Note: the PDK is modified. The flow below ran on ASAP7 with modified .lib files, in which the cells' delays, pin capacitances and power were randomly rescaled. The results are therefore not those of the original ASAP7. The other PDK files (.lef, .gds, wire RC) are unchanged.

===== src/rtl/nios2_div_pkg.sv =====
// nios2_div_pkg: shared constants, state encoding and operand helper for the divide cell.
package nios2_div_pkg;
  localparam int DATA_W = 32;
  localparam int ITER_W = 5;
  localparam int DIV_ITERATIONS = 32;
  localparam logic [DATA_W-1:0] DIV_BY_ZERO_QUOT = 32'hFFFF_FFFF;
  typedef enum logic [1:0] {IDLE, CALC, FIXUP} state_t;
  function automatic logic [DATA_W-1:0] mag(input logic [DATA_W-1:0] v, input logic s);
    return (s && v[DATA_W-1]) ? -v : v;
  endfunction
endpackage


===== src/rtl/nios2_div_step.sv =====
// nios2_div_step: one combinational radix-2 restoring division iteration.
module nios2_div_step #(
  parameter int W = 32
) (
  input  logic [W-1:0] rem,
  input  logic         dvd_bit,
  input  logic [W-1:0] dvs,
  output logic [W-1:0] rem_next,
  output logic         q_bit
);
  logic [W:0] sh, diff;
  always_comb begin
    sh = {rem, dvd_bit};
    diff = sh - {1'b0, dvs};
    q_bit = sh >= {1'b0, dvs};
    rem_next = q_bit ? diff[W-1:0] : sh[W-1:0];
  end
endmodule


===== src/rtl/nios2_div_cell.sv =====
// nios2_div_cell: iterative 32-bit signed/unsigned restoring divider, 34 cycles start-to-done.
module nios2_div_cell
  import nios2_div_pkg::*;
(
  input  logic              clk,
  input  logic              reset_n,
  input  logic              E_div_start,
  input  logic              E_div_signed,
  input  logic [DATA_W-1:0] E_src1_div_cell,
  input  logic [DATA_W-1:0] E_src2_div_cell,
  input  logic              A_div_abort,
  output logic              A_div_busy,
  output logic              A_div_done,
  output logic [DATA_W-1:0] A_div_quotient,
  output logic [DATA_W-1:0] A_div_remainder
);
  state_t state;
  logic [ITER_W-1:0] cnt;
  logic [DATA_W-1:0] dvd, dvs, rem, rem_nx;
  logic q_bit, neg_q, neg_r, dz;
  nios2_div_step #(.W(DATA_W)) u_step (
    .rem(rem),
    .dvd_bit(dvd[DATA_W-1]),
    .dvs(dvs),
    .rem_next(rem_nx),
    .q_bit(q_bit)
  );
  // dvd doubles as the quotient register: dividend bits shift out the top, quotient bits in the bottom.
  // A zero divisor leaves rem = |src1|, so the signed fixup already restores the original src1 bits.
  always_ff @(posedge clk or negedge reset_n)
    if (!reset_n) begin
      state <= IDLE;
      cnt <= '0;
      dvd <= '0;
      dvs <= '0;
      rem <= '0;
      neg_q <= 1'b0;
      neg_r <= 1'b0;
      dz <= 1'b0;
      A_div_busy <= 1'b0;
      A_div_done <= 1'b0;
      A_div_quotient <= '0;
      A_div_remainder <= '0;
    end else begin
      A_div_done <= 1'b0;
      case (state)
        IDLE: if (E_div_start && !A_div_abort) begin
          state <= CALC;
          cnt <= '0;
          A_div_busy <= 1'b1;
          dvd <= mag(E_src1_div_cell, E_div_signed);
          dvs <= mag(E_src2_div_cell, E_div_signed);
          rem <= '0;
          neg_q <= E_div_signed && (E_src1_div_cell[DATA_W-1] ^ E_src2_div_cell[DATA_W-1]);
          neg_r <= E_div_signed && E_src1_div_cell[DATA_W-1];
          dz <= E_src2_div_cell == '0;
        end
        CALC: if (A_div_abort) begin
          state <= IDLE;
          A_div_busy <= 1'b0;
        end else begin
          rem <= rem_nx;
          dvd <= {dvd[DATA_W-2:0], q_bit};
          cnt <= cnt + 1'b1;
          if (cnt == ITER_W'(DIV_ITERATIONS - 1)) state <= FIXUP;
        end
        FIXUP: begin
          state <= IDLE;
          A_div_busy <= 1'b0;
          if (!A_div_abort) begin
            A_div_done <= 1'b1;
            A_div_quotient <= dz ? DIV_BY_ZERO_QUOT : (neg_q ? -dvd : dvd);
            A_div_remainder <= neg_r ? -rem : rem;
          end
        end
        default: state <= IDLE;
      endcase
    end
endmodule


===== config.mk =====
export PLATFORM = asap7
export DESIGN_NAME = nios2_div_cell
export DESIGN_NICKNAME = d
export VERILOG_FILES = /design/src/rtl/nios2_div_pkg.sv /design/src/rtl/nios2_div_step.sv /design/src/rtl/nios2_div_cell.sv
export SDC_FILE = /design/constraint.sdc
export NUM_CORES = 1
export LEC_CHECK = 0
export BUFFER_PORTS_ARGS = -buffer_cell BUFx2_ASAP7_75t_R
export CORE_MARGIN = 1
export CORE_UTILIZATION = 53
export CORNER = WC
export DETAILED_ROUTE_END_ITERATION = 8
export GPL_ROUTABILITY_DRIVEN = 0
export PLACE_DENSITY = 0.74
export RECOVER_POWER = 50
export SETUP_SLACK_MARGIN = 5.0
export SLEW_MARGIN = 20
export SYNTH_ARGS = -nofsm -noshare
export SYNTH_HDL_FRONTEND = slang
export SYNTH_HIERARCHICAL = 1
export SYNTH_MINIMUM_KEEP_SIZE = 0
export SYNTH_SLANG_ARGS = --single-unit
export WC_NLDM_LIB_FILES = /design/modified/asap7sc7p5t_AO_RVT_SS_nldm_211120.lib /design/modified/asap7sc7p5t_INVBUF_RVT_SS_nldm_220122.lib /design/modified/asap7sc7p5t_OA_RVT_SS_nldm_211120.lib /design/modified/asap7sc7p5t_SIMPLE_RVT_SS_nldm_211120.lib /design/modified/asap7sc7p5t_SEQ_RVT_SS_nldm_220123.lib

===== constraint.sdc =====
# times in ps, capacitances in fF
create_clock -name clk -period 880 [get_ports clk]
set_input_delay 132 -clock clk [delete_from_list [all_inputs] [get_ports clk]]
set_output_delay 132 -clock clk [all_outputs]
set_load 2 [all_outputs]

===== asap7_excerpts/config.mk =====
# From asap7/config.mk (excerpt)
# The design's config.mk overrides what is set with ?=.
export DONT_USE_CELLS          = *x1p*_ASAP7* *xp*_ASAP7*
export DONT_USE_CELLS          += SDF* ICG*
export IO_PLACER_H             ?= M4
export IO_PLACER_V             ?= M5
export MIN_ROUTING_LAYER       ?= M2
export MIN_CLK_ROUTING_LAYER   ?= M4
export MAX_ROUTING_LAYER       ?= M7

===== asap7_excerpts/tech.lef =====
# From asap7/lef/asap7_tech_1x_201209.lef (excerpt)
LAYER M2
  TYPE ROUTING ;
  DIRECTION HORIZONTAL ;
  WIDTH 0.018 ;
  PITCH 0.045 0.036 ;
END M2
LAYER M3
  TYPE ROUTING ;
  DIRECTION VERTICAL ;
  PITCH 0.036 ;
  WIDTH 0.018 ;
END M3
LAYER M4
  TYPE ROUTING ;
  DIRECTION HORIZONTAL ;
  PITCH 0.048 ;
  WIDTH 0.024 ;
END M4
LAYER M5
  TYPE ROUTING ;
  DIRECTION VERTICAL ;
  PITCH 0.048 ;
  WIDTH 0.024 ;
END M5
LAYER M6
  TYPE ROUTING ;
  DIRECTION HORIZONTAL ;
  PITCH 0.064 ;
  WIDTH 0.032 ;
END M6
LAYER M7
  TYPE ROUTING ;
  DIRECTION VERTICAL ;
  PITCH 0.064 ;
  WIDTH 0.032 ;
  TYPE ROUTING ;
  DIRECTION VERTICAL ;
END M7
# From asap7/lef/asap7sc7p5t_28_R_1x_220121a.lef (excerpt)
SITE asap7sc7p5t
  CLASS CORE ;
  SIZE 0.054 BY 0.270 ;
END asap7sc7p5t

===== asap7_excerpts/setRC.tcl =====
# From asap7/setRC.tcl (excerpt)
# kohm/um and fF/um, for estimates until the routed wires are extracted.
set_layer_rc -layer M2 -resistance 4.62311E-02 -capacitance 1.84542E-01
set_layer_rc -layer M3 -resistance 3.63251E-02 -capacitance 1.53955E-01
set_layer_rc -layer M4 -resistance 2.03083E-02 -capacitance 1.89434E-01
set_layer_rc -layer M5 -resistance 1.93005E-02 -capacitance 1.71593E-01
set_layer_rc -layer M6 -resistance 1.18619E-02 -capacitance 1.76146E-01
set_layer_rc -layer M7 -resistance 1.25311E-02 -capacitance 1.47030E-01
set_wire_rc -signal -resistance 3.23151E-02 -capacitance 1.73323E-01
set_wire_rc -clock -resistance 5.13971E-02 -capacitance 1.44549E-01

===== asap7_excerpts/modified/cells.lib =====
/* modified .lib: these are not the original PDK's values */
/* An excerpt, not the whole library; the values are the modified ones that the flow read. It holds,
   for a selection of cell families, the type with the most instances after synthesis of run 1. Some
   cells of the worst setup path after synthesis of run 1 are included. Some of that path's arcs
   have their delay table, with only the index points near the path's slews and loads. Of an arc's
   conditions, only those that set its delay on the path are kept. Further tables are examples, with
   their first few index points only. Units and nominal conditions, the same in each file, are given
   once. Everything else is left out. */
/* /design/modified/asap7sc7p5t_AO_RVT_SS_nldm_211120.lib (modified) */
library (asap7sc7p5t_AO_RVT_SS_nldm_211120) {
  delay_model : table_lookup;
  capacitive_load_unit (1,ff);
  leakage_power_unit : "1pW";
  time_unit : "1ps";
  voltage_unit : "1V";
  nom_voltage : 0.63;
  lu_table_template (delay_template_7x7_x1) {
    variable_1 : input_net_transition;
    variable_2 : total_output_net_capacitance;
  }
  power_lut_template (power_template_7x7_x1) {
    variable_1 : input_transition_time;
    variable_2 : total_output_net_capacitance;
  }
  cell (AO21x1_ASAP7_75t_R) {
    area : 0.08748;
    leakage_power () {
      value : 1436.01;
    }
    pin (Y) {
      direction : output;
      function : "(A1 * A2) + (B)";
      internal_power () {
        related_pin : "B";
        when : "(!A1 * !A2)";
        rise_power (power_template_7x7_x1) {
          index_1 ("5, 10, 20");
          index_2 ("0.72, 1.44");
          values ( \
            "0.137062, 0.141558", \
            "0.133092, 0.137762", \
            "0.125792, 0.129924" \
          );
        }
      }
    }
    pin (A1) {
      direction : input;
      capacitance : 0.488781;
    }
    pin (A2) {
      direction : input;
      capacitance : 0.501839;
    }
    pin (B) {
      direction : input;
      capacitance : 0.502684;
    }
  }
  cell (AOI21x1_ASAP7_75t_R) {
    area : 0.11664;
    pin (Y) {
      direction : output;
      function : "(!A1 * !B) + (!A2 * !B)";
      timing () {
        related_pin : "B";
        timing_sense : negative_unate;
        timing_type : combinational;
        when : "(A1 * !A2)";
        cell_fall (delay_template_7x7_x1) {
          index_1 ("10, 20");
          index_2 ("2.88, 5.76");
          values ( \
            "14.0004, 21.8848", \
            "16.7354, 24.6051" \
          );
        }
      }
    }
    pin (A1) {
      direction : input;
      capacitance : 0.977977;
    }
    pin (A2) {
      direction : input;
      capacitance : 0.841084;
    }
    pin (B) {
      direction : input;
      capacitance : 1.01303;
    }
  }
}
/* /design/modified/asap7sc7p5t_INVBUF_RVT_SS_nldm_220122.lib (modified) */
library (asap7sc7p5t_INVBUF_RVT_SS_nldm_211120) {
  lu_table_template (delay_template_7x7_x1) {
    variable_1 : input_net_transition;
    variable_2 : total_output_net_capacitance;
  }
  cell (BUFx2_ASAP7_75t_R) {
    area : 0.0729;
    leakage_power () {
      value : 1282.41;
    }
    pin (Y) {
      direction : output;
      function : "A";
      timing () {
        related_pin : "A";
        timing_sense : positive_unate;
        timing_type : combinational;
        cell_fall (delay_template_7x7_x1) {
          index_1 ("10, 20");
          index_2 ("1.44, 2.88, 5.76");
          values ( \
            "29.0488, 33.6347, 41.4663", \
            "32.6288, 37.2309, 45.0521" \
          );
        }
      }
    }
    pin (A) {
      direction : input;
      capacitance : 0.531825;
    }
  }
  cell (INVx1_ASAP7_75t_R) {
    area : 0.04374;
    leakage_power () {
      value : 1011.24;
    }
    pin (Y) {
      direction : output;
      function : "!A";
    }
    pin (A) {
      direction : input;
      capacitance : 0.665581;
    }
  }
  cell (INVx2_ASAP7_75t_R) {
    area : 0.05832;
    pin (Y) {
      direction : output;
      function : "!A";
      timing () {
        related_pin : "A";
        timing_sense : negative_unate;
        timing_type : combinational;
        cell_rise (delay_template_7x7_x1) {
          index_1 ("20, 40, 80");
          index_2 ("1.44, 2.88, 5.76");
          values ( \
            "13.2756, 17.8376, 26.3752", \
            "17.5755, 23.9595, 33.2713", \
            "23.2183, 32.0627, 45.1749" \
          );
        }
      }
    }
    pin (A) {
      direction : input;
      capacitance : 1.27576;
    }
  }
}
/* /design/modified/asap7sc7p5t_OA_RVT_SS_nldm_211120.lib (modified) */
library (asap7sc7p5t_OA_RVT_SS_nldm_211120) {
  lu_table_template (delay_template_7x7_x1) {
    variable_1 : input_net_transition;
    variable_2 : total_output_net_capacitance;
  }
  cell (OA21x2_ASAP7_75t_R) {
    area : 0.10206;
    leakage_power () {
      value : 2420.81;
    }
    pin (Y) {
      direction : output;
      function : "(A1 * B) + (A2 * B)";
      timing () {
        related_pin : "A1";
        timing_sense : positive_unate;
        timing_type : combinational;
        cell_rise (delay_template_7x7_x1) {
          index_1 ("5, 10, 20");
          index_2 ("1.44, 2.88");
          values ( \
            "21.4401, 25.5596", \
            "22.5272, 26.6524", \
            "24.9783, 29.0839" \
          );
        }
      }
    }
    pin (A1) {
      direction : input;
      capacitance : 0.477095;
    }
    pin (A2) {
      direction : input;
      capacitance : 0.504919;
    }
    pin (B) {
      direction : input;
      capacitance : 0.494395;
    }
  }
}
/* /design/modified/asap7sc7p5t_SIMPLE_RVT_SS_nldm_211120.lib (modified) */
library (asap7sc7p5t_SIMPLE_RVT_SS_nldm_211120) {
  lu_table_template (delay_template_7x7_x1) {
    variable_1 : input_net_transition;
    variable_2 : total_output_net_capacitance;
  }
  power_lut_template (power_template_7x7_x1) {
    variable_1 : input_transition_time;
    variable_2 : total_output_net_capacitance;
  }
  cell (AND2x2_ASAP7_75t_R) {
    area : 0.08748;
    leakage_power () {
      value : 1671.26;
    }
    pin (Y) {
      direction : output;
      function : "(A * B)";
    }
    pin (A) {
      direction : input;
      capacitance : 0.563845;
    }
    pin (B) {
      direction : input;
      capacitance : 0.617889;
    }
  }
  cell (AND3x1_ASAP7_75t_R) {
    area : 0.08748;
    pin (Y) {
      direction : output;
      function : "(A * B * C)";
      timing () {
        related_pin : "A";
        timing_sense : positive_unate;
        timing_type : combinational;
        cell_rise (delay_template_7x7_x1) {
          index_1 ("10, 20, 40, 80");
          index_2 ("1.44, 2.88");
          values ( \
            "36.2822, 45.7056", \
            "38.8742, 48.291", \
            "44.2487, 53.658", \
            "52.6843, 62.3632" \
          );
        }
      }
      timing () {
        related_pin : "B";
        timing_sense : positive_unate;
        timing_type : combinational;
        cell_rise (delay_template_7x7_x1) {
          index_1 ("10, 20, 40, 80");
          index_2 ("0.72, 1.44");
          values ( \
            "32.1397, 37.5642", \
            "34.3725, 39.7772", \
            "38.7129, 44.0882", \
            "45.7453, 51.3477" \
          );
        }
      }
    }
    pin (A) {
      direction : input;
      capacitance : 0.691322;
    }
    pin (B) {
      direction : input;
      capacitance : 0.644028;
    }
    pin (C) {
      direction : input;
      capacitance : 0.643032;
    }
  }
  cell (MAJx2_ASAP7_75t_R) {
    area : 0.13122;
    leakage_power () {
      value : 2609.93;
    }
    pin (Y) {
      direction : output;
      function : "(A * B) + (A * C) + (B * C)";
      timing () {
        related_pin : "A";
        timing_sense : positive_unate;
        timing_type : combinational;
        cell_rise (delay_template_7x7_x1) {
          index_1 ("5, 10");
          index_2 ("1.44, 2.88");
          values ( \
            "26.6364, 31.5836", \
            "27.9177, 32.8511" \
          );
        }
      }
    }
    pin (A) {
      direction : input;
      capacitance : 0.661497;
    }
    pin (B) {
      direction : input;
      capacitance : 1.24501;
    }
    pin (C) {
      direction : input;
      capacitance : 1.05032;
    }
  }
  cell (NAND2x1_ASAP7_75t_R) {
    area : 0.08748;
    leakage_power () {
      value : 703.731;
    }
    pin (Y) {
      direction : output;
      function : "(!A) + (!B)";
      timing () {
        related_pin : "A";
        timing_sense : negative_unate;
        timing_type : combinational;
        cell_rise (delay_template_7x7_x1) {
          index_1 ("5, 10");
          index_2 ("0.72, 1.44");
          values ( \
            "14.7943, 19.4853", \
            "16.4193, 21.1507" \
          );
        }
      }
    }
    pin (A) {
      direction : input;
      capacitance : 0.934148;
    }
    pin (B) {
      direction : input;
      capacitance : 0.933688;
    }
  }
  cell (NOR2x1_ASAP7_75t_R) {
    area : 0.08748;
    leakage_power () {
      value : 960.296;
    }
    pin (Y) {
      direction : output;
      function : "(!A * !B)";
      timing () {
        related_pin : "A";
        timing_sense : negative_unate;
        timing_type : combinational;
        cell_rise (delay_template_7x7_x1) {
          index_1 ("5, 10");
          index_2 ("0.72, 1.44");
          values ( \
            "8.08793, 10.785", \
            "9.03454, 11.7516" \
          );
        }
      }
    }
    pin (A) {
      direction : input;
      capacitance : 1.16585;
    }
    pin (B) {
      direction : input;
      capacitance : 1.18501;
    }
  }
  cell (OR3x1_ASAP7_75t_R) {
    area : 0.08748;
    leakage_power () {
      value : 1778.58;
    }
    pin (Y) {
      direction : output;
      function : "(A) + (B) + (C)";
      timing () {
        related_pin : "A";
        timing_sense : positive_unate;
        timing_type : combinational;
        cell_rise (delay_template_7x7_x1) {
          index_1 ("5, 10, 20");
          index_2 ("0.72, 1.44");
          values ( \
            "16.1707, 20.2673", \
            "17.6366, 21.7534", \
            "20.5602, 24.6551" \
          );
        }
      }
    }
    pin (A) {
      direction : input;
      capacitance : 0.746883;
    }
    pin (B) {
      direction : input;
      capacitance : 0.694828;
    }
    pin (C) {
      direction : input;
      capacitance : 0.695537;
    }
  }
  cell (TIEHIx1_ASAP7_75t_R) {
    area : 0.04374;
    leakage_power () {
      value : 0.82382;
    }
    pin (H) {
      direction : output;
      function : "1";
    }
  }
  cell (XNOR2x2_ASAP7_75t_R) {
    area : 0.16038;
    leakage_power () {
      value : 3411.16;
    }
    pin (Y) {
      direction : output;
      function : "(A * B) + (!A * !B)";
      timing () {
        related_pin : "B";
        timing_sense : negative_unate;
        timing_type : combinational;
        when : "!A";
        cell_fall (delay_template_7x7_x1) {
          index_1 ("10, 20");
          index_2 ("1.44, 2.88");
          values ( \
            "48.1679, 53.2725", \
            "50.9159, 56.01" \
          );
        }
      }
      internal_power () {
        related_pin : "B";
        when : "!A";
        rise_power (power_template_7x7_x1) {
          index_1 ("5, 10");
          index_2 ("1.44, 2.88");
          values ( \
            "0.645221, 0.654427", \
            "0.639317, 0.648329" \
          );
        }
      }
    }
    pin (A) {
      direction : input;
      capacitance : 0.839038;
    }
    pin (B) {
      direction : input;
      capacitance : 0.798676;
    }
  }
}
/* /design/modified/asap7sc7p5t_SEQ_RVT_SS_nldm_220123.lib (modified) */
library (asap7sc7p5t_SEQ_RVT_SS_nldm_220123) {
  lu_table_template (delay_template_7x7) {
    variable_1 : input_net_transition;
    variable_2 : total_output_net_capacitance;
  }
  power_lut_template (passive_power_template_7x1) {
    variable_1 : input_transition_time;
  }
  cell (DFFASRHQNx1_ASAP7_75t_R) {
    area : 0.37908;
    leakage_power () {
      value : 4164.57;
    }
    pin (QN) {
      direction : output;
      function : "IQN";
      timing () {
        related_pin : "CLK";
        timing_sense : non_unate;
        timing_type : rising_edge;
        cell_fall (delay_template_7x7) {
          index_1 ("5, 10");
          index_2 ("2.88, 5.76, 11.52");
          values ( \
            "59.2196, 70.9331, 89.5527", \
            "60.2775, 71.983, 90.6232" \
          );
        }
      }
    }
    pin (CLK) {
      direction : input;
      capacitance : 0.525118;
      internal_power () {
        when : "(!D * !RESETN * !SETN * !QN)";
        rise_power (passive_power_template_7x1) {
          index_1 ("5, 10, 20");
          values ( \
            "0.252599, 0.250728, 0.247765" \
          );
        }
      }
    }
    pin (D) {
      direction : input;
      capacitance : 0.638651;
    }
    pin (RESETN) {
      direction : input;
      capacitance : 0.85187;
    }
    pin (SETN) {
      direction : input;
      capacitance : 1.24196;
    }
    ff (IQN,IQNN) {
      clear : "!SETN";
      clocked_on : "CLK";
      next_state : "!D";
      preset : "!RESETN";
    }
  }
}

(results with the modified .lib)
Cells and area after synthesis of run 1, for the excerpt's cell types:

Cells by type
* INVx1: count 194, area 8.486 sq um
* DFFASRHQNx1: count 172, area 65.202 sq um
* AO21x1: count 162, area 14.172 sq um
* XNOR2x2: count 150, area 24.057 sq um
* AND2x2: count 118, area 10.323 sq um
* BUFx2: count 93, area 6.780 sq um
* OA21x2: count 76, area 7.757 sq um
* AND3x1: count 73, area 6.386 sq um
* NAND2x1: count 65, area 5.686 sq um
* OR3x1: count 52, area 4.549 sq um
* MAJx2: count 28, area 3.674 sq um
* AOI21x1: count 24, area 2.799 sq um
* NOR2x1: count 16, area 1.400 sq um
* INVx2: count 3, area 0.175 sq um
* TIEHIx1: count 1, area 0.044 sq um
* types not in the excerpt (32): count 356, area 45.358 sq um
* total: count 1583, area 206.846 sq um

Cell delays on the worst setup path before layout of run 1:

No wires, ideal clock.

* path type: reg2reg
* clock arrival at the launching flip-flop: 0.0 ps

Arcs
* DFFASRHQNx1: pins CLK -> QN, transitions rise -> fall, input slew 0.0 ps, fanout 7, output load 4.59 fF, cell delay 65.1 ps, output arrival 65.1 ps
* INVx1: pins A -> Y, transitions fall -> rise, input slew 43.4 ps, fanout 3, output load 1.81 fF, cell delay 27.8 ps, output arrival 93.0 ps
* BUFx3: pins A -> Y, transitions rise -> rise, input slew 33.9 ps, fanout 8, output load 6.89 fF, cell delay 44.3 ps, output arrival 137.2 ps
* XNOR2x1: pins B -> Y, transitions rise -> rise, input slew 38.5 ps, fanout 4, output load 2.57 fF, cell delay 39.8 ps, output arrival 177.1 ps
* AND4x1: pins C -> Y, transitions rise -> rise, input slew 45.6 ps, fanout 3, output load 1.48 fF, cell delay 53.0 ps, output arrival 230.1 ps
* AND3x1: pins B -> Y, transitions rise -> rise, input slew 31.3 ps, fanout 2, output load 1.10 fF, cell delay 39.7 ps, output arrival 269.8 ps
* AND3x1: pins A -> Y, transitions rise -> rise, input slew 23.6 ps, fanout 2, output load 1.55 fF, cell delay 40.6 ps, output arrival 310.3 ps
* AO221x1: pins C -> Y, transitions rise -> rise, input slew 29.0 ps, fanout 1, output load 0.50 fF, cell delay 23.9 ps, output arrival 334.2 ps
* AO21x1: pins A2 -> Y, transitions rise -> rise, input slew 13.7 ps, fanout 1, output load 1.01 fF, cell delay 21.7 ps, output arrival 355.9 ps
* AOI21x1: pins B -> Y, transitions rise -> fall, input slew 16.0 ps, fanout 4, output load 3.13 fF, cell delay 16.3 ps, output arrival 372.2 ps
* INVx2: pins A -> Y, transitions fall -> rise, input slew 28.0 ps, fanout 4, output load 3.43 fF, cell delay 22.0 ps, output arrival 394.2 ps
* BUFx3: pins A -> Y, transitions rise -> rise, input slew 28.1 ps, fanout 10, output load 7.47 fF, cell delay 43.6 ps, output arrival 437.8 ps
* AND2x2: pins B -> Y, transitions rise -> rise, input slew 41.1 ps, fanout 1, output load 0.80 fF, cell delay 33.9 ps, output arrival 471.7 ps
* XNOR2x2: pins B -> Y, transitions rise -> fall, input slew 13.8 ps, fanout 1, output load 0.44 fF, cell delay 45.7 ps, output arrival 517.4 ps
* AO32x1: pins A1 -> Y, transitions fall -> fall, input slew 12.7 ps, fanout 1, output load 0.53 fF, cell delay 30.3 ps, output arrival 547.8 ps
* BUFx2: pins A -> Y, transitions fall -> fall, input slew 12.5 ps, fanout 1, output load 0.63 fF, cell delay 27.4 ps, output arrival 575.1 ps

* arrival time: 575.1 ps
* data required time: 873.6 ps
* path slack: 298.5 ps

(results with the modified .lib)
==> results of run 1 <==
==> metrics by stage <==
stage | util, % | setup WS [ps]
detailed placement | 57.6 | 192
finish | 59.4 | 169
floorplan | - | 298
global placement | 57.5 | 199
global route | 59.4 | 136
CTS | 59.4 | 184
==> worst paths after layout <==
check,from,to,slack (ps),cells after the start
max in group clk,rem[17],rem[0],175,12
min in group asynchronous,reset_n,dvd[9],119,2
min reg2reg,dvs[31],dvs[31],48,1
min,E_src2_div_cell[9],dvs[9],39,3
max,reset_n,dvd[6],169,6
max reg2reg,rem[17],rem[0],175,12
==> layout by cell type, fill, tap and decap left out, types with 28 or more instances in the layout <==
| cell type | instances |
|---|---|
| INVx1 | 196 |
| DFFASRHQNx1 | 172 |
| TIEHIx1 | 172 |
| AO21x1 | 162 |
| XNOR2x2 | 150 |
| BUFx2 | 144 |
| AND2x2 | 118 |
| OA21x2 | 76 |
| AND3x1 | 73 |
| NAND2x1 | 65 |
| OR3x1 | 52 |
| AND4x1 | 44 |
| AO32x1 | 37 |
| OR2x2 | 35 |
| OAI21x1 | 32 |
| AOI22x1 | 29 |
| MAJx2 | 28 |
==> layer usage <==
metal  GRT usage (%)  part of all wire, %
M5              2.37                  2.2
M2              29.5                   43
M6                 0                    0
M7                 0                    0
M3              19.6                   45
M4              2.79                   10
==> worst max-delay path, cell delays in order <==
cell and delay, ps:
BUFx4 27, BUFx2 141, BUFx2 219, BUFx2 105
BUFx2 81, BUFx2 85
==> flip-flops by register name, indices dropped and copies added, names as in the netlist <==
signal	flops
A_div_quotient	32
A_div_remainder	32
dvd	32
dvs	32
rem	32
cnt	5
state	2
A_div_busy	1
A_div_done	1
dz	1
neg_q	1
neg_r	1
==> kinds of logic (layout without fill, tap and decap cells) <==
kind of cell	Yosys count	after routing	share of synthesized area (%)
flip-flops	172	172	31.5
AO/OA/AOI/OAI	429	429	23.3
AND/OR/NAND/NOR	457	457	20.4
buffers and inverters	310	378	8.48
XOR/XNOR	185	185	14.4
adder cells (fa/ha/maj)	29	29	1.87
other	1	172	0.0211
==> cell type report <==
class | count | area (sq um)
inverter | 197 | 8.63
clock buffer | 17 | 3.37
multi-input combinational | 1100 | 124
fill | 2094 | 156
tap | 144 | 4.20
tie | 172 | 7.52
timing repair buffer | 149 | 11.1
sequential | 172 | 65.2
clock inverter | 15 | 3.60
==> power groups by stage <==
stage / Sequential (mW) / Clock, mW / Combinational (mW)
2_1_floorplan: 0.222 / 0 / 0.261
3_3_place_gp: 0.232 / 0 / 0.279
3_5_place_dp: 0.233 / 0 / 0.282
4_1_cts: 0.228 / 0.227 / 0.283
5_1_grt: 0.231 / 0.233 / 0.294
6_report: 0.229 / 0.225 / 0.285
==> impl_metrics.tcl, run 1 <==
set metrics [dict create \
    status "finished, violations left" \
    violations "max-slew violations" \
    global_route.usage.total_pct 11.0 \
    p_total_mw 0.739 \
    rsz0062_at_grt "false" \
    post-cts-setup-buffers 0 \
    m3WireLength_microns 1970 \
    cts_max_level 4 \
    ios 135 \
    routed_wl_microns 4390 \
    synth_area_leaders "DFFASRHQNx1 (32%), XNOR2x2 (12%), AO21x1 (6.9%)" \
    grt_start_max_net_pins 87 \
    wl_per_cell_microns 2.23 \
    start_util_pct 54.0 \
    hold_class "input pin to register" \
    design_area_sq_um 228 \
    ant_nets 0 \
    switching_share_pct 31.9 \
    yosys_warnings 33 \
    ys_ff_latch 172 \
    die_w_microns 21.8 \
    cts.sinks 172 \
    p_switching_mw 0.236 \
    drc 0 \
    synth_seq_area_share_pct 31.5 \
    grt_pass1_vias 13100 \
    synth.most_common_cell "INVx1" \
    p_per_area_mw_per_mm2 3240 \
    cts_buffers 17 \
    path_class "input pin to asynchronous set/reset pin" \
    grt_overflow_total 0 \
    dieArea_sq_um 473 \
    maxCapViolations 0 \
    drtPass1Iterations 6 \
    wl_m2_microns 1880 \
    drtIter0Drc 442 \
    synth_top_cell_by_area "DFFASRHQNx1" \
    syn_area_sq_um 207 \
    synth_top_cell_area_share_pct 31.5 \
    period_needed_ps 711 \
    syn_inst 1583 \
    peakVddDrop_mv 1.78 \
    synth_flop_cell "DFFASRHQNx1" \
    arrival_ps 847 \
    layout_worst_path_cycle_share_pct 80.8 \
    fp.coreArea_sq_um 383 \
    routed_via_density 7.73 \
    report.final.slew_viol_count 179 \
    leakagePower_nw 2430 \
    drive_gt1_share_pct 36.1 \
    ys_async_sr_fraction_pct 100 \
    clock_path_buffers 2 \
    start_kind "input pin" \
    finalSetupTns_ps 0 \
    finClkSkew_ps 11.8 \
    ctsResizeCount 0 \
    syn_to_final_growth_pct 10.1 \
    n_antenna_cell 0 \
    cp-end-kind "asynchronous set/reset pin" \
    clock.fmax_mhz 1410 \
    netlist_top_cells_count "INVx1 (194), DFFASRHQNx1 (172), AO21x1 (162), XNOR2x2 (150), AND2x2 (118)" \
    holdBufCountCts 0 \
    vias 15200 \
    required_ps 1016 \
    clkLatencyLatePin_ps 135 \
    io_buffers 134 \
    p_int_mw 0.501 \
    synth_cell_type_count 47 \
    path_max_fanout 47 \
    hold_slack_ps 39.1 \
    syn_area_per_cell_sq_um 0.131 \
    relSlewSlack_pct -34.9 \
    placed_cell_area_sq_um 221 \
    cts_tree "built" \
    nets 1879 \
    hold_violations 0 \
    power_frac_comb_pct 38.5 \
    final_cell_count_no_fill 1966 \
    grt_pass1_wl_microns 6850 \
    rows 72 \
    setup_viol 0 \
    worstMarginPinSlew_ps 432 \
    cts_root_buf "BUFx4" \
    die_h_microns 21.8 \
    wl_m4_microns 446 \
    clkSlewWorstSetupHoldPaths_ps 29 \
    dp_cells 1930 \
    dp_hpwl_microns 3380 \
    p_clk_share_pct 30.5 \
    seq_power_share_pct 31.0 \
]
No activity file was read; power rests on OpenSTA's default activity.
==> run 2: changes to the inputs <==
PLACE_DENSITY = 0.77   (was 0.74)
clock period = 630 ps   (was 880 ps; I/O delays follow)
(results with the modified .lib)
==> impl_metrics.tcl, run 2 (synthesis gave the netlist of run 1 again) <==
set metrics [dict create \
    required_ps 753 \
    rsz0062_at_grt "false" \
    hold_class "input pin to register" \
    routed_via_density 7.79 \
    rr_endpoint "rem[4]" \
    syn_to_final_growth_pct 11.2 \
    grt_overflow_total 0 \
    dp_cells 1957 \
    ant_nets 0 \
    path_class "register to register" \
    final_common_cell "INVx1" \
    cts_buffers 17 \
    cts_tree "built" \
    r2r-start "rem[11]" \
    cts.sinks 172 \
    report.final.slew_viol_count 151 \
    path_max_fanout 11 \
    setup_viol 0 \
    peakVddDrop_mv 2.39 \
    drtPass1Iterations 4 \
    layout_common_cells "INVx1 (196), BUFx2 (173), DFFASRHQNx1 (172), TIEHIx1 (172), AO21x1 (162)" \
    vias 15500 \
    wl_m4_microns 540 \
    cts_root_buf "BUFx4" \
    violations "max-slew violations" \
    finalSetupTns_ps 0 \
    relSlewSlack_pct -57.2 \
    p_int_mw 0.712 \
    ios 135 \
    wl_per_cell_microns 2.24 \
    io_buffers 134 \
    p_per_area_mw_per_mm2 4540 \
    clock.fmax_mhz 1720 \
    reg2reg_slack_ps 50 \
    worst_slack_ps 49.7 \
    nets 1909 \
    r2r.worst_path.cells 13 \
    clkLatencyLatePin_ps 137 \
    post-cts-setup-buffers 0 \
    clock_path_buffers 2 \
    seq_power_share_pct 30.7 \
    fp.coreArea_sq_um 383 \
    drtIter0Drc 415 \
    finClkSkew_ps 13.5 \
    p_switching_mw 0.329 \
    pre_cts_ws_ps 66.4 \
    layout_worst_path_cycle_share_pct 92.1 \
    arrival_ps 703 \
    p_total_mw 1.04 \
    die_w_microns 21.8 \
    ctsResizeCount 0 \
    period_needed_ps 580 \
    cts_max_level 4 \
    final_cell_count_no_fill 1996 \
    rows 72 \
    switching_share_pct 31.5 \
    wl_m2_microns 1790 \
    routed_wl_microns 4470 \
    hold_slack_ps 7.44 \
    clkSlewWorstSetupHoldPaths_ps 33 \
    start_util_pct 54.0 \
    maxCapViolations 0 \
    status "finished, violations left" \
    drc 0 \
    leakagePower_nw 2480 \
    grt_pass1_vias 13400 \
    dp_hpwl_microns 3480 \
    holdBufCountCts 3 \
    holdPathEnd "dvs[26]" \
    die_h_microns 21.8 \
    whs_path_depth 3 \
    power_frac_comb_pct 38.1 \
    drive_gt1_share_pct 37.1 \
    start_kind "register" \
    m3WireLength_microns 2040 \
    global_route.usage.total_pct 11.1 \
    worstMarginPinSlew_ps 503 \
    fill_cells 2078 \
    hp-start "E_src2_div_cell[26]" \
    cp-end-kind "register" \
    dieArea_sq_um 473 \
    hold_violations 0 \
    p_clk_share_pct 31.2 \
    n_antenna_cell 0 \
    grt_pass1_wl_microns 6930 \
    grt_start_max_net_pins 88 \
]
-- run 2: power by group through the flow --
stage / combinational [mW] / sequential, mW / clock [mW]
after floorplan: 0.364 / 0.309 / 0
after global placement: 0.391 / 0.324 / 0
after detailed placement: 0.394 / 0.325 / 0
after CTS: 0.395 / 0.319 / 0.328
after global routing: 0.410 / 0.322 / 0.337
final: 0.397 / 0.320 / 0.326
-- run 2: metrics by stage --
stage	cell area, sq um	utilization [%]
after CTS	230	60.0
after detailed placement	223	58.1
after global placement	223	58.1
after floorplan	214	-
after global routing	230	60.0
final	230	60.0
-- run 2: layer usage --
metal / global-route usage, % / vias up
M4: 3.09 / 86
M1: - / 5758
M2: 29.4 / 8574
M5: 2.23 / 2
M3: 20.2 / 1125
M7: 0 / -
M6: 0 / 0
-- run 2: worst max-delay path, cell delays in order, from the launching register on --
cell,delay [ps]
DFFASRHQNx1,72
INVx1,46
XNOR2x2,46
AND4x1,55
AND3x1,46
AND3x1,46
AO221x1,27
AO21x1,22
AOI21x1,13
INVx2,29
BUFx5,53
AND2x2,32
XNOR2x2,46
AO32x1,32
-- run 2: worst max-delay path by stage --
stage / slack [ps] / from / depth (start not counted) / endpoint
6_report: 50 / rem[11] / 13 / rem[4]
5_1_grt: 30 / rem[11] / 13 / rem[2]
4_1_cts: 52 / rem[11] / 13 / rem[4]
3_5_place_dp: 66 / rem[11] / 13 / rem[9]
3_3_place_gp: 67 / rem[11] / 13 / rem[9]
2_1_floorplan: 48 / rem[17] / 15 / rem[0]
-- run 2: area by class of cell --
cell class,count,area [sq um],area share (%)
clock buffers,18,3.63,1.58
clock inverters,14,3.48,1.52
inverters,197,8.63,3.75
multi-input cells,1100,124,53.9
flip-flops and latches,172,65.2,28.3
well taps,144,4.20,1.83
tie cells,172,7.52,3.27
repair buffers,179,13.3,5.77
==> run 3: changes to the inputs <==
CAP_MARGIN = 0   (was not set)
REMOVE_ABC_BUFFERS = 1   (was not set)
(results with the modified .lib)
==> impl_metrics.tcl, run 3 (synthesis gave the netlist of run 1 again) <==
set metrics [dict create \
    m3WireLength_microns 2240 \
    rows 72 \
    maxCapViolations 0 \
    drc 0 \
    p_per_area_mw_per_mm2 4500 \
    hold_class "input pin to register" \
    drtPass1Iterations 6 \
    nets 1910 \
    power_frac_comb_pct 38.5 \
    clock_path_buffers 2 \
    wl_m4_microns 527 \
    grt_start_max_net_pins 76 \
    cts_tree "built" \
    routed_via_density 7.77 \
    post-cts-setup-buffers 0 \
    routed_wl_microns 4540 \
    clkLatencyLatePin_ps 133 \
    arrival_ps 726 \
    dp_hpwl_microns 3450 \
    violations "max-slew violations" \
    worstMarginPinSlew_ps 626 \
    clock.fmax_mhz 1660 \
    grt_pass1_wl_microns 7130 \
    cts_root_buf "BUFx4" \
    vias 15500 \
    final_common_cell "INVx1" \
    finClkSkew_ps 9.20 \
    pre_cts_ws_ps 49.1 \
    die_w_microns 21.8 \
    seq_power_share_pct 31.0 \
    path_max_fanout 16 \
    drtIter0Drc 358 \
    dieArea_sq_um 473 \
    n_antenna_cell 0 \
    r2r.worst_path.cells 13 \
    fp.coreArea_sq_um 383 \
    switching_share_pct 30.7 \
    peakVddDrop_mv 2.51 \
    drive_gt1_share_pct 37.2 \
    layout_common_cells "INVx1 (195), BUFx2 (174), DFFASRHQNx1 (172), TIEHIx1 (172), AO21x1 (162)" \
    postLayoutCoreUtil_pct 59.7 \
    report.final.slew_viol_count 120 \
    clkSlewWorstSetupHoldPaths_ps 30 \
    ios 135 \
    setup_viol 0 \
    design_area_sq_um 229 \
    grt_use_m4_pct 3.09 \
    path_class "register to register" \
    cp-end-kind "register" \
    ant_nets 0 \
    p_clk_share_pct 30.5 \
    cts.sinks 172 \
    global_route.usage.total_pct 11.5 \
    placed_cell_area_sq_um 223 \
    grt.m2_usage_pct 26.9 \
    p_switching_mw 0.316 \
    wl_m2_microns 1640 \
    rsz0062_at_grt "false" \
    ctsResizeCount 0 \
    cts_buffers 17 \
    p_int_mw 0.710 \
    whs_path_depth 4 \
    cts_max_level 4 \
    io_buffers 134 \
    syn_to_final_growth_pct 10.7 \
    start_kind "register" \
    worst_slack_ps 26.8 \
    die_h_microns 21.8 \
    gr-usage-m3_pct 23.1 \
    grt_overflow_total 0 \
    leakagePower_nw 2470 \
    hold_violations 0 \
    relSlewSlack_pct -95.6 \
    busiest_layer "M2" \
    fill_cells 2044 \
    layout_worst_path_cycle_share_pct 95.7 \
    wl_per_cell_microns 2.27 \
    period_needed_ps 603 \
    status "finished, violations left" \
    required_ps 753 \
    grt_pass1_vias 13900 \
    start_util_pct 54.0 \
]
[run 3: power by group through the flow]
stage,Clock (mW),Sequential (mW),Combinational (mW)
3_5_place_dp,0,0.323,0.393
6_report,0.314,0.319,0.396
3_3_place_gp,0,0.323,0.390
2_1_floorplan,0,0.317,0.337
4_1_cts,0.317,0.318,0.394
5_1_grt,0.326,0.321,0.409
[run 3: through the flow]
| step | cells | hold WS, ps | total power, mW | TNS [ps] |
|---|---|---|---|---|
| after floorplan | 1641 | 45.3 | 0.654 | -11190 |
| after global placement | 1959 | 46.6 | 0.713 | 0 |
| after detailed placement | 1959 | 48.0 | 0.716 | 0 |
| after CTS | 1993 | 1.49 | 1.03 | 0 |
| after global routing | 1997 | 0.694 | 1.06 | 0 |
| final | 1997 | 9.22 | 1.03 | 0 |
[run 3: cell type report]
type                            count  area, sq um  area share, %
Clock inverter                     13         2.08          0.911
Multi-Input combinational cell   1100          124           54.2
Sequential cell                   172         65.2           28.5
Tap cell                          144         4.20           1.83
Inverter                          197         8.65           3.78
Clock buffer                       19         3.75           1.64
Timing Repair Buffer              180         13.4           5.86
Tie cell                          172         7.52           3.29
[run 3: path summary, 6_finish.rpt]
check | start | to | slack [ps]
max | rem[12] | rem[0] | 27
min | E_src2_div_cell[3] | dvs[3] | 9
max reg2reg | rem[12] | rem[0] | 27
min reg2reg | dvs[31] | dvs[31] | 47
max in group asynchronous | reset_n | rem[29] | 133
min in group asynchronous | reset_n | dvd[15] | 138
[run 3: metal layers]
layer | part of all wire [%] | vias to the layer above
M1 | - | 5762
M2 | 36 | 8568
M3 | 49 | 1070
M4 | 12 | 125
M5 | 3.1 | 0
M6 | 0 | 0
M7 | 0 | -
[run 3: what timing repair did]
| action | 4_1_cts | 5_1_grt |
|---|---|---|
| hold buffers | 2 | 1 |
| setup endpoints to repair | 0 | 0 |
| hold endpoints to repair | 2 | 1 |
[run 3: critical path, cell delays in order, from the launching register on]
cell	delay, ps
DFFASRHQNx1	67
INVx1	49
XNOR2x2	53
AND4x1	54
AND3x1	46
AND3x1	44
AO221x1	25
AO21x1	22
AOI21x1	13
INVx2	41
BUFx6f	53
AND2x2	37
XNOR2x2	46
AO32x1	32
